$ cat config.mk
export PLATFORM = ihp-sg13g2
export DESIGN_NAME = game_state_ctrl_flat
export DESIGN_NICKNAME = d
export VERILOG_FILES = /design/src/rtl/gsm_pkg.sv /design/src/rtl/game_state_ctrl_if.sv /design/src/rtl/gsm_sec_tick.sv /design/src/rtl/game_state_ctrl.sv /design/src/flat_wrapper.sv
export SDC_FILE = /design/constraint.sdc
export NUM_CORES = 1
export LEC_CHECK = 0
export BUFFER_PORTS_ARGS = -buffer_cell sg13g2_buf_2
export CAP_MARGIN = 20
export CORE_MARGIN = 24
export CORE_UTILIZATION = 40
export CTS_CLUSTER_DIAMETER = 50
export CTS_CLUSTER_SIZE = 4
export DETAILED_ROUTE_END_ITERATION = 8
export HOLD_SLACK_MARGIN = 0.12
export PLACE_DENSITY = 0.65
export SLEW_MARGIN = 20
export SYNTH_ARGS = -nofsm -noshare
export SYNTH_HDL_FRONTEND = slang
export SYNTH_SLANG_ARGS = --single-unit
$ cat constraint.sdc
create_clock -name clk_1mhz -period 1.4 [get_ports clk_1mhz]
set_input_delay 0.28 -clock clk_1mhz [delete_from_list [all_inputs] [get_ports clk_1mhz]]
set_output_delay 0.28 -clock clk_1mhz [all_outputs]
set_load 0.005 [all_outputs]
$ cat src/rtl/gsm_pkg.sv
// Shared game-state definitions: state encodings and command opcodes.
// The mole-control and display blocks use the same package.
package gsm_pkg;

    typedef enum logic [2:0] {
        GS_READY     = 3'b001,
        GS_PLAYING   = 3'b010,
        GS_OVER      = 3'b011,
        GS_STAGE_CLR = 3'b100,
        GS_GAME_CLR  = 3'b101,
        GS_COUNTDOWN = 3'b110
    } state_t;

    typedef enum logic [2:0] {
        OP_HIT     = 3'd0,
        OP_MISS    = 3'd1,
        OP_PAUSE   = 3'd2,
        OP_RESUME  = 3'd3,
        OP_START   = 3'd4,
        OP_NEXT    = 3'd5,
        OP_RESTART = 3'd7
    } op_t;

    localparam int TIMER_W = 7;

endpackage

$ cat src/rtl/game_state_ctrl_if.sv
// Command port of the game state manager: valid/ready request plus
// one-cycle done/err completion pulses.
interface game_state_ctrl_if;
    import gsm_pkg::*;

    logic cmd_valid;
    logic cmd_ready;
    op_t  cmd_op;
    logic done;
    logic err;

    modport master (output cmd_valid, cmd_op, input cmd_ready, done, err);
    modport slave  (input cmd_valid, cmd_op, output cmd_ready, done, err);

endinterface

$ cat src/rtl/gsm_sec_tick.sv
// Second divider: counts 0..TICKS-1 while enabled and flags the terminal
// count. Dropping the enable holds the count so a pause keeps sub-second
// progress; clr restarts it from zero.
module gsm_sec_tick #(
    parameter int TICKS = 1000000
) (
    input  logic clk_1mhz,
    input  logic rst,
    input  logic en,
    input  logic clr,
    output logic tc
);
    localparam int CW = (TICKS > 1) ? $clog2(TICKS) : 1;
    localparam logic [CW-1:0] LAST = CW'(TICKS - 1);

    logic [CW-1:0] cnt;

    assign tc = en && (cnt == LAST);

    // Advance the count while enabled, wrapping at the terminal count
    always_ff @(posedge clk_1mhz) begin
        if (rst || clr) begin
            cnt <= '0;
        end else if (en) begin
            cnt <= (cnt == LAST) ? '0 : cnt + 1'b1;
        end
    end

endmodule

$ cat src/rtl/game_state_ctrl.sv
// Game state manager for the mole game: FSM, per-stage countdown timer,
// lives and score, driven through a valid/ready command port.
// Optional build macro GAME_STATE_CTRL_HISCORE_EN keeps a best-score
// register; without it hi_score is tied to zero.
//
// state        | meaning
// READY        | waiting for START, timer preset to the ready length
// COUNTDOWN    | ready countdown running, then play starts automatically
// PLAYING      | stage in progress, HIT/MISS accepted
// OVER         | lives exhausted, only RESTART leaves
// STAGE_CLR    | stage time expired, NEXT goes to READY for the next stage
// GAME_CLR     | last stage expired, only RESTART leaves
module game_state_ctrl
    import gsm_pkg::*;
#(
    parameter int TICKS_PER_SEC = 1000000,
    parameter int NUM_STAGES    = 3,
    parameter int MAX_LIVES     = 3,
    parameter int READY_SEC     = 4,
    parameter int PLAY_SEC      = 30,
    parameter int SCORE_W       = 10
) (
    input  logic                              clk_1mhz,
    input  logic                              rst,
    game_state_ctrl_if.slave                  cmd,
    output logic                              sec_tick,
    output logic                              timer_running,
    output logic [TIMER_W-1:0]                timer,
    output logic [2:0]                        state,
    output logic [$clog2(NUM_STAGES+1)-1:0]   stage,
    output logic [$clog2(MAX_LIVES+1)-1:0]    lives,
    output logic [SCORE_W-1:0]                score,
    output logic [SCORE_W-1:0]                hi_score
);
    localparam int SW = $clog2(NUM_STAGES + 1);
    localparam int LW = $clog2(MAX_LIVES + 1);

    localparam logic [2:0] ST_READY     = GS_READY;
    localparam logic [2:0] ST_PLAYING   = GS_PLAYING;
    localparam logic [2:0] ST_OVER      = GS_OVER;
    localparam logic [2:0] ST_STAGE_CLR = GS_STAGE_CLR;
    localparam logic [2:0] ST_GAME_CLR  = GS_GAME_CLR;
    localparam logic [2:0] ST_COUNTDOWN = GS_COUNTDOWN;

    localparam logic [TIMER_W-1:0] T_READY    = TIMER_W'(READY_SEC);
    localparam logic [TIMER_W-1:0] T_PLAY     = TIMER_W'(PLAY_SEC);
    localparam logic [TIMER_W-1:0] T_ONE      = TIMER_W'(1);
    localparam logic [SW-1:0]      STAGE_ONE  = SW'(1);
    localparam logic [SW-1:0]      STAGE_LAST = SW'(NUM_STAGES);
    localparam logic [LW-1:0]      LIVES_FULL = LW'(MAX_LIVES);
    localparam logic [LW-1:0]      LIVES_ONE  = LW'(1);

    logic tick;
    logic expire;
    logic accept;
    logic legal;
    logic exec;
    logic restart;
    logic go_over;
    logic go_gclr;
    logic run_state;

    // Divider only runs while there is time left to count down
    gsm_sec_tick #(.TICKS(TICKS_PER_SEC)) u_sec_tick (
        .clk_1mhz (clk_1mhz),
        .rst      (rst),
        .en       (timer_running && (timer != '0)),
        .clr      (restart),
        .tc       (tick)
    );

    // Commands are held off on the expiry edge so a transition never races one
    assign expire        = tick && (timer == T_ONE);
    assign cmd.cmd_ready = !expire;
    assign accept        = cmd.cmd_valid && cmd.cmd_ready;
    assign exec          = accept && legal;
    assign restart       = exec && (cmd.cmd_op == OP_RESTART);
    assign run_state     = (state == ST_PLAYING) || (state == ST_COUNTDOWN);
    assign go_over       = exec && (cmd.cmd_op == OP_MISS) && (lives == LIVES_ONE);
    assign go_gclr       = expire && (state == ST_PLAYING) && (stage == STAGE_LAST);

    // Decide whether the presented opcode is allowed in the current state
    always_comb begin
        legal = 1'b0;
        case (cmd.cmd_op)
            OP_HIT, OP_MISS: legal = (state == ST_PLAYING);
            OP_PAUSE:        legal = run_state && timer_running;
            OP_RESUME:       legal = run_state && !timer_running;
            OP_START:        legal = (state == ST_READY);
            OP_NEXT:         legal = (state == ST_STAGE_CLR);
            OP_RESTART:      legal = 1'b1;
            default:         legal = 1'b0;
        endcase
    end

    // Game FSM, timer and counters; command effects are applied after the
    // tick so a PAUSE on the terminal count still lets that tick land
    always_ff @(posedge clk_1mhz) begin
        if (rst) begin
            state         <= ST_READY;
            stage         <= STAGE_ONE;
            lives         <= LIVES_FULL;
            score         <= '0;
            timer         <= T_READY;
            timer_running <= 1'b0;
            sec_tick      <= 1'b0;
            cmd.done      <= 1'b0;
            cmd.err       <= 1'b0;
        end else begin
            cmd.done <= exec;
            cmd.err  <= accept && !legal;
            sec_tick <= tick && !restart;
            if (restart) begin
                state         <= ST_READY;
                stage         <= STAGE_ONE;
                lives         <= LIVES_FULL;
                score         <= '0;
                timer         <= T_READY;
                timer_running <= 1'b0;
            end else begin
                if (tick) begin
                    if (expire) begin
                        if (state == ST_COUNTDOWN) begin
                            state <= ST_PLAYING;
                            timer <= T_PLAY;
                        end else begin
                            state         <= go_gclr ? ST_GAME_CLR : ST_STAGE_CLR;
                            stage         <= go_gclr ? stage : stage + 1'b1;
                            timer         <= '0;
                            timer_running <= 1'b0;
                        end
                    end else begin
                        timer <= timer - 1'b1;
                    end
                end else if (timer_running && (timer == '0)) begin
                    timer_running <= 1'b0;
                end
                if (exec) begin
                    case (cmd.cmd_op)
                        OP_HIT: begin
                            if (score != {SCORE_W{1'b1}}) score <= score + 1'b1;
                        end
                        OP_MISS: begin
                            if (lives != '0) lives <= lives - 1'b1;
                            if (go_over) begin
                                state         <= ST_OVER;
                                timer_running <= 1'b0;
                            end
                        end
                        OP_PAUSE:  timer_running <= 1'b0;
                        OP_RESUME: timer_running <= 1'b1;
                        OP_START: begin
                            state         <= ST_COUNTDOWN;
                            timer         <= T_READY;
                            timer_running <= 1'b1;
                        end
                        OP_NEXT: begin
                            state <= ST_READY;
                            timer <= T_READY;
                        end
                        default: ;
                    endcase
                end
            end
        end
    end

`ifdef GAME_STATE_CTRL_HISCORE_EN
    // Capture the best score whenever a game ends; survives RESTART
    always_ff @(posedge clk_1mhz) begin
        if (rst) begin
            hi_score <= '0;
        end else if ((go_over || go_gclr) && (score > hi_score)) begin
            hi_score <= score;
        end
    end
`else
    assign hi_score = '0;
`endif

endmodule

$ cat src/flat_wrapper.sv
// flat-port wrapper written by rule: the top's interface ports become plain ports
module game_state_ctrl_flat import gsm_pkg::*;
#(
    parameter int TICKS_PER_SEC = 1000000,
    parameter int NUM_STAGES    = 3,
    parameter int MAX_LIVES     = 3,
    parameter int READY_SEC     = 4,
    parameter int PLAY_SEC      = 30,
    parameter int SCORE_W       = 10
)
  (clk_1mhz, rst, sec_tick, timer_running, timer, state, stage, lives, score, hi_score, cmd_cmd_valid, cmd_cmd_op, cmd_cmd_ready, cmd_done, cmd_err);
  game_state_ctrl_if cmd_i ();
  input  logic clk_1mhz;
  input  logic rst;
  output logic sec_tick;
  output logic timer_running;
  output logic [TIMER_W-1:0] timer;
  output logic [2:0] state;
  output logic [$clog2(NUM_STAGES+1)-1:0] stage;
  output logic [$clog2(MAX_LIVES+1)-1:0] lives;
  output logic [SCORE_W-1:0] score;
  output logic [SCORE_W-1:0] hi_score;
  input wire logic [$bits(cmd_i.cmd_valid)-1:0] cmd_cmd_valid;
  input wire logic [$bits(cmd_i.cmd_op)-1:0] cmd_cmd_op;
  output wire logic [$bits(cmd_i.cmd_ready)-1:0] cmd_cmd_ready;
  output wire logic [$bits(cmd_i.done)-1:0] cmd_done;
  output wire logic [$bits(cmd_i.err)-1:0] cmd_err;
  assign cmd_i.cmd_valid = cmd_cmd_valid;
  assign cmd_i.cmd_op = cmd_cmd_op;
  assign cmd_cmd_ready = cmd_i.cmd_ready;
  assign cmd_done = cmd_i.done;
  assign cmd_err = cmd_i.err;
  game_state_ctrl #(.TICKS_PER_SEC(TICKS_PER_SEC), .NUM_STAGES(NUM_STAGES), .MAX_LIVES(MAX_LIVES), .READY_SEC(READY_SEC), .PLAY_SEC(PLAY_SEC), .SCORE_W(SCORE_W)) u_core (.clk_1mhz(clk_1mhz), .rst(rst), .cmd(cmd_i), .sec_tick(sec_tick), .timer_running(timer_running), .timer(timer), .state(state), .stage(stage), .lives(lives), .score(score), .hi_score(hi_score));
endmodule
==> qor.log, run 1 <==
INFO  power          switchingPower=391µW
INFO  global_route   congestion_overflow_gr=0
INFO  floorplanning  row_count=28
INFO  status         failed_checks=setup timing
INFO  synth          synth_seq_area_share=0.475
INFO  sta            worst_pin_slew=339ps
INFO  floorplanning  die-width=159µm
INFO  power          fraction_of_power_spent_switching_nets=0.154
INFO  min_path       hold_path.startpoint=cmd_cmd_valid
INFO  routing        detailedRoute.firstIterationViolations=143
INFO  sta            max_clock_freq=674MHz
INFO  synth          synth_top_area_share=0.475
INFO  setup_path     critical_path_required=1120ps
INFO  synth          postSynthRegisterBits=48
INFO  routing        via_count=2584
INFO  routing        dr.pass1.iters=4
INFO  synth          synth_flop_cell=sg13g2_dfrbpq_1
INFO  sta            setup_repair_after_global_routing_missed_its_margin=yes
INFO  routing        route.detailed.vias_per_inst=5.31
INFO  routing        route.detailed.drc=0
INFO  global_route   global_route.usage.total=0.0521
INFO  synth          total_standard_cell_area_after_synthesis=0.00495mm²
INFO  sta            setup_viol=16
INFO  sta            hold_violations=0
INFO  clock_network  cts_max_level=3
INFO  power          peakVddDrop=4.81mV
INFO  place          globalplace.congestion=0.509
INFO  power          power_report.internal_total=2150µW
INFO  synth          post_synth.cell_area_avg=15.7µm²
INFO  final_layout   diodes=0
INFO  clock_network  cts_tree=done
INFO  floorplanning  core_region_area=0.0117mm²
INFO  global_route   grt_antenna_before_repair=0
INFO  floorplanning  num_tap_cells=0
INFO  setup_path     worst_setup_path_startpoint=u_core.u_sec_tick.cnt[3]
INFO  final_layout   final_cell_mix=72 x sg13g2_buf_1, 48 x sg13g2_tiehi, 43 x sg13g2_buf_2, 43 x sg13g2_dfrbpq_1, 23 x sg13g2_nor2_1
INFO  sta            setup_ws=-83.9ps
INFO  sta            period_utilization=1.06
INFO  setup_path     launching_element_type_of_the_critical_path=flop
INFO  floorplanning  io_pins=45
INFO  sta            max_fanout_violation_count=0
INFO  final_layout   syn_to_final_growth=36.7%
INFO  sta            final_setup_skew=7.46ps
INFO  power          comb_power_share=0.067
INFO  clock_network  clock_sink_count=48
INFO  synth          yosysTopAreaCell=sg13g2_dfrbpq_1
INFO  sta            worst_slew_margin_rel=0.865
INFO  final_layout   final_common_cell=sg13g2_buf_1
INFO  setup_path     crit_path_end_kind=primary output
INFO  place          dp_hpwl=7450µm
INFO  clock_network  clock_path_buffers=2
INFO  floorplanning  start_util=0.422
INFO  routing        antenna_nets_post_route=0
INFO  power          clkPwrFrac=0.208
INFO  global_route   first_pass_grt_wire_length=15400µm
INFO  power          power.static_leakage=0.345µW
INFO  setup_path     reg2reg_from=u_core.u_sec_tick.cnt[3]
INFO  final_layout   fillers=655
INFO  final_layout   layout.nets=495
INFO  sta            maxSlewViolCount=0
INFO  clock_network  clk_pin_slew=50ps
INFO  routing        drt-wirelength-per-cell=21.2µm
INFO  place          numPlacedInstances=444
INFO  floorplanning  floorplan.die.height=159µm
INFO  final_layout   layout.cells.non_filler=487
INFO  final_layout   final_layout_size_suffix_gt1_frac=0.246
INFO  place          placement.io_buffers=34
INFO  synth          ys_warn_count=1
INFO  synth          synth_cell_type_count=32
INFO  power          seq_power_share=0.724
INFO  setup_path     critPathMaxFanout=2
INFO  clock_network  cts_hold_repair.buffers=0
INFO  setup_path     worst-endpoint-arrival=1200ps
INFO  power          power_density_cells=376mW/mm²
INFO  final_layout   finish.instance_area=0.00676mm²
INFO  clock_network  ctsRootBufferMaster=sg13g2_buf_4
INFO  place          place_area=0.00599mm²
INFO  setup_path     critPathKind=flop to primary output
INFO  synth          ys_top_cells_by_area=sg13g2_dfrbpq_1 48%, sg13g2_nor2_1 5.4%, sg13g2_xor2_1 4.4%
INFO  clock_network  clock_latency=230ps
INFO  synth          post_synth_inst_count=315
INFO  status         run_status=finished, violations left
INFO  routing        detail_route.wirelength=10300µm
INFO  min_path       min_path_type=input pin to flop
INFO  sta            timing.final.crit_period=1480ps
INFO  floorplanning  die_area=0.0254mm²
INFO  global_route   grt_pass1_vias=2549
INFO  flow_run       maxCapViolations=0
INFO  clock_network  cts_inserted_buffers=9
INFO  global_route   grt_start_max_net_pins=9
==> power by group through the flow <==
| stage | sequential [µW] | combinational [µW] | clock (µW) |
|---|---|---|---|
| after global placement | 1870 | 121 | 0 |
| final | 1840 | 172 | 531 |
| after floorplan | 1870 | 81.9 | 0 |
| after global routing | 1840 | 190 | 601 |
| after detailed placement | 1870 | 123 | 0 |
| after CTS | 1840 | 126 | 557 |
==> repair_timing <==
item	in CTS	in global routing
setup buffers	17	23
setup endpoints to repair	14	47
pin swaps	7	25
gates resized for setup	10	66
==> final timing paths <==
check,end,slack [ps],depth (start not counted)
max,cmd_cmd_ready,-80,7
min,u_core.cmd.err,250,3
max reg2reg,u_core.score[3],-70,10
min reg2reg,u_core.score[9],310,2
==> cells in the mapped netlist (all sizes together), types with 4 or more instances <==
| master | n |
|---|---|
| mux2 | 5 |
| nor2 | 39 |
| xnor2 | 9 |
| inv | 18 |
| and3 | 7 |
| buf | 22 |
| nor2b | 8 |
| nand4 | 13 |
| o21ai | 10 |
| nand2 | 20 |
| a21oi | 19 |
| nand2b | 7 |
| nand3 | 17 |
| xor2 | 15 |
| nor4 | 4 |
| and4 | 4 |
| nor3 | 14 |
| a21o | 11 |
| and2 | 13 |
| dfrbpq | 48 |
==> critical path, cell delays in order, from the launching register on <==
cell and delay (ps):
sg13g2_dfrbpq_2 190, sg13g2_and4_1 180, sg13g2_and3_1 150, sg13g2_nand4_1 150
sg13g2_buf_2 130, sg13g2_nor2_2 70, sg13g2_inv_2 40, sg13g2_buf_2 70
==> registers in the layout, indices dropped and copies added (netlist names) <==
signal                 count
u_core.timer               7
u_core.cmd.err             1
u_core.u_sec_tick.cnt     20
u_core.score              10
u_core.lives               2
u_core.state               3
u_core.cmd.done            1
u_core.timer_running       1
u_core.stage               2
u_core.sec_tick            1
==> through the flow <==
step / util / hold WS [ps] / setup WS [ps] / total power (µW) / setup TNS (ps)
finish: 0.576 / 248 / -83.9 / 2550 / -443
global route: 0.576 / 221 / -178 / 2630 / -3060
CTS: 0.535 / 226 / -85.0 / 2520 / -116
detailed placement: 0.511 / 300 / -104 / 1990 / -1360
global placement: 0.511 / 293 / -61.3 / 1990 / -359
floorplan: - / 281 / -14.7 / 1950 / -14.7
==> cells by family (layout without fill, tap and decap cells) <==
kind of cell              after synthesis  in the layout  share of synthesized area
xor gates and xnor gates               24             24                     0.0704
and+or+nand+nor                       151            151                      0.281
buffers and inverters                  40            156                     0.0579
muxes                                   5              5                     0.0183
other                                   2             58                    0.00293
AOI/OAI and AO/OA                      45             45                     0.0946
DFF                                    48             48                      0.475
==> per-layer routing <==
layer / vias up / track usage / wire length [µm]
Metal1: 1396 / - / -
Metal2: 1141 / 0.126 / 5630
Metal3: 45 / 0.0862 / 4440
Metal4: 2 / 0 / 213
Metal5: - / 0 / 26
==> final cells by class <==
type | count | area, µm² | area share
timing repair buffer | 129 | 1260 | 0.186
multi-input combinational | 225 | 2490 | 0.368
sequential | 48 | 2360 | 0.349
inverter | 18 | 103 | 0.0153
tie | 58 | 421 | 0.0622
clock buffer | 9 | 131 | 0.0193
Note: power is estimated with default switching activity, not from simulation.
==> run 2: changes to the inputs <==
--- a/config.mk
+++ b/config.mk
@@ -14,6 +14,7 @@
 export DETAILED_ROUTE_END_ITERATION = 8
 export HOLD_SLACK_MARGIN = 0.12
 export PLACE_DENSITY = 0.65
+export RECOVER_POWER = 100
 export SLEW_MARGIN = 20
 export SYNTH_ARGS = -nofsm -noshare
 export SYNTH_HDL_FRONTEND = slang
==> run 2 against run 1 <==
Effect of this change: register-to-register slack is essentially flat; the run still ends with setup timing unresolved; clock skew grew 1.5 ps; flip-flop and latch count did not move; sequential share of layout area is 0.19 points higher; clock power about the same; core utilization fell by 0.40 points; final cell count is the same; total power barely moved.
==> qor.log, run 2 (synthesis results as in run 1) <==
INFO  global_route   grt_start_max_net_pins=9 [unchanged]
INFO  final_layout   syn_to_final_growth=35.7%
INFO  routing        via_count=2610 [+1.0%]
INFO  clock_network  cts_max_level=3 [unchanged]
INFO  sta            worst_slew_margin_rel=0.862 [-0.00304]
INFO  final_layout   layout.area.seq=0.00236mm² [-0.15%]
INFO  status         run_status=finished, violations left
INFO  sta            max_fanout_violation_count=0 [unchanged]
INFO  power          power_density_cells=379mW/mm² [+0.72%]
INFO  setup_path     critPathKind=flop to primary output
INFO  setup_path     critPathMaxFanout=2 [unchanged]
INFO  clock_network  ctsRootBufferMaster=sg13g2_buf_4
INFO  clock_network  clock_latency=230ps [about the same]
INFO  setup_path     reg2regPathDepth=10 [unchanged]
INFO  setup_path     reg2reg_to=u_core.score[3]
INFO  floorplanning  core_region_area=0.0117mm² [unchanged]
INFO  routing        antenna_nets_post_route=0 [unchanged]
INFO  floorplanning  floorplan.die.height=159µm [unchanged]
INFO  setup_path     reg2reg_from=u_core.u_sec_tick.cnt[3]
INFO  final_layout   multi_input_area=0.00249mm² [unchanged]
INFO  setup_path     worst-endpoint-arrival=1200ps [about the same]
INFO  sta            setup_ws=-84.4ps [-0.501 ps]
INFO  power          fraction_of_power_spent_switching_nets=0.155 [+0.000861]
INFO  floorplanning  row_count=28 [unchanged]
INFO  floorplanning  start_util=0.422 [unchanged]
INFO  setup_path     crit_path_end_kind=primary output
INFO  floorplanning  io_pins=45 [unchanged]
INFO  routing        route.detailed.drc=0 [unchanged]
INFO  final_layout   fillers=665 [+1.5%]
INFO  place          dp_hpwl=7450µm [unchanged]
INFO  sta            final_setup_skew=8.97ps [+1.52 ps]
INFO  power          switchingPower=394µW [+0.57%]
INFO  floorplanning  num_tap_cells=0 [unchanged]
INFO  power          power.static_leakage=0.345µW [-0.15%]
INFO  final_layout   final_common_cell=sg13g2_buf_1
INFO  power          clkPwrFrac=0.209 [about the same]
INFO  global_route   global_route.usage.total=0.0521 [unchanged]
INFO  routing        route.detailed.vias_per_inst=5.36 [+1.0%]
INFO  global_route   first_pass_grt_wire_length=15400µm [unchanged]
INFO  setup_path     most_frequent_cp_cell=sg13g2_buf_2
INFO  floorplanning  die_area=0.0254mm² [unchanged]
INFO  sta            period_utilization=1.06 [about the same]
INFO  global_route   congestion_overflow_gr=0 [unchanged]
INFO  power          peakVddDrop=4.91mV [+2.0%]
INFO  sta            worst_pin_slew=346ps [+7.62 ps]
INFO  power          comb_power_share=0.067 [about the same]
INFO  routing        detailedRoute.firstIterationViolations=121 [-15%]
INFO  final_layout   final_cell_mix=96 x sg13g2_buf_1, 48 x sg13g2_tiehi, 45 x sg13g2_dfrbpq_1, 23 x sg13g2_nor2_1
INFO  place          place_area=0.00599mm² [unchanged]
INFO  global_route   grt_pass1_vias=2549 [unchanged]
INFO  min_path       min_path_type=input pin to flop
INFO  routing        dr.pass1.iters=4 [unchanged]
INFO  status         failed_checks=setup timing
INFO  min_path       hold_path.startpoint=cmd_cmd_valid
INFO  sta            hold_violations=0 [unchanged]
INFO  routing        detail_route.wirelength=10300µm [+0.15%]
INFO  place          placement.io_buffers=34 [unchanged]
INFO  final_layout   layout.nets=495 [unchanged]
INFO  setup_path     timing.critical_path.cells=and4_1 -> and3_1 -> nand4_1 -> buf_2 -> nor2_2 -> inv_2 -> buf_2
INFO  clock_network  clk_pin_slew=50ps [about the same]
INFO  sta            maxSlewViolCount=0 [unchanged]
INFO  sta            setup_viol=16 [unchanged]
INFO  final_layout   final_layout_size_suffix_gt1_frac=0.193 [-0.0534]
INFO  final_layout   top_reg_by_flops=u_core.u_sec_tick.cnt
INFO  sta            max_clock_freq=674MHz [about the same]
INFO  routing        drt-wirelength-per-cell=21.2µm [+0.15%]
INFO  clock_network  clock_path_buffers=2 [unchanged]
INFO  setup_path     critical_path_required=1120ps [about the same]
INFO  final_layout   finish.instance_area=0.00672mm² [-0.70%]
INFO  clock_network  cts_tree=done
INFO  final_layout   largest_registers=u_core.u_sec_tick.cnt: 20 flops, u_core.score: 10 flops, u_core.timer: 7 flops
INFO  sta            setup_repair_after_global_routing_missed_its_margin=yes
INFO  power          power_report.internal_total=2150µW [about the same]
INFO  place          globalplace.congestion=0.509 [unchanged]
INFO  global_route   grt_antenna_before_repair=0 [unchanged]
INFO  setup_path     r2r_slack=-60ps [about the same]
INFO  setup_path     cp_slowest_cell=sg13g2_dfrbpq_2
INFO  flow_run       maxCapViolations=0 [unchanged]
INFO  clock_network  clock_sink_count=48 [unchanged]
INFO  setup_path     worst_path_largest_cell_delay=190ps [about the same]
INFO  clock_network  cts_inserted_buffers=9 [unchanged]
INFO  sta            worst_hold_slack=249ps [+0.431 ps]
INFO  floorplanning  die-width=159µm [unchanged]
INFO  min_path       worstHoldPathCells=3 [unchanged]
INFO  final_layout   diodes=0 [unchanged]
INFO  power          seq_power_share=0.724 [about the same]
INFO  min_path       hold-path-endpoint=u_core.cmd.err
INFO  setup_path     launching_element_type_of_the_critical_path=flop
INFO  final_layout   largest_register_ffs=20 [unchanged]
INFO  sta            timing.final.crit_period=1480ps [+0.501 ps]
[run 2: cell types whose count changed in the layout (fill, tap and decap cells not counted)]
cell | before | now
sg13g2_buf_1 | 72 | 96
sg13g2_dfrbpq_1 | 43 | 45
sg13g2_dfrbpq_2 | 5 | 3
sg13g2_buf_2 | 43 | 19
[run 2: power groups by stage]
stage               clock [µW]  combinational (µW)  sequential (µW)
CTS                        557                 126             1840
global route               601                 189             1840
floorplan                    0                81.9             1870
finish                     533                 170             1840
detailed placement           0                 123             1870
global placement             0                 121             1870
[run 2: layout make-up]
type                    instances  area share
clock buffers                   9      0.0194
inverters                      18      0.0154
multi-input cells             225       0.371
flip-flops and latches         48       0.351
tie cells                      58      0.0627
repair buffers                129       0.181
[run 2: stage by stage]
stage                     TNS (ps)  setup WS [ps]  instances   util  power [µW]
final                         -438          -84.4        487  0.572        2550
after global routing         -3070           -178        487  0.572        2630
after CTS                     -116          -85.0        468  0.535        2520
after detailed placement     -1360           -104        444  0.511        1990
after global placement        -359          -61.3        444  0.511        1990
after floorplan              -14.7          -14.7        371      -        1950
[run 2: what timing repair did]
item                                    CTS  global route
pin swaps                                 7            25
setup buffers                            17            23
endpoints found under the setup margin   14            47
hold buffers                              0             0
gates resized for setup                  10            66
[run 2: worst max path at each step]
| stage | endpoint | from | cells past startpoint |
|---|---|---|---|
| after detailed placement | u_core.lives[1] | cmd_cmd_op[0] | 9 |
| after global placement | u_core.lives[1] | cmd_cmd_op[0] | 9 |
| after floorplan | u_core.score[9] | cmd_cmd_op[0] | 9 |
| after global routing | cmd_cmd_ready | u_core.u_sec_tick.cnt[2] | 7 |
| after CTS | cmd_cmd_ready | u_core.u_sec_tick.cnt[0] | 7 |
| final | cmd_cmd_ready | u_core.u_sec_tick.cnt[3] | 7 |
[run 2: worst max-delay path: cells and delay by family, from the launching register on]
kind | cells | cell delay [ps]
AND/OR/NAND/NOR | 4 | 550
flip-flops | 1 | 190
buffers and inverters | 3 | 240
[run 2: per-layer routing]
metal,GRT usage,up-vias,wire length [µm]
Metal2,0.126,1151,5620
Metal3,0.0862,57,4390
Metal1,-,1396,-
Metal5,0,-,91
Metal4,0,6,219
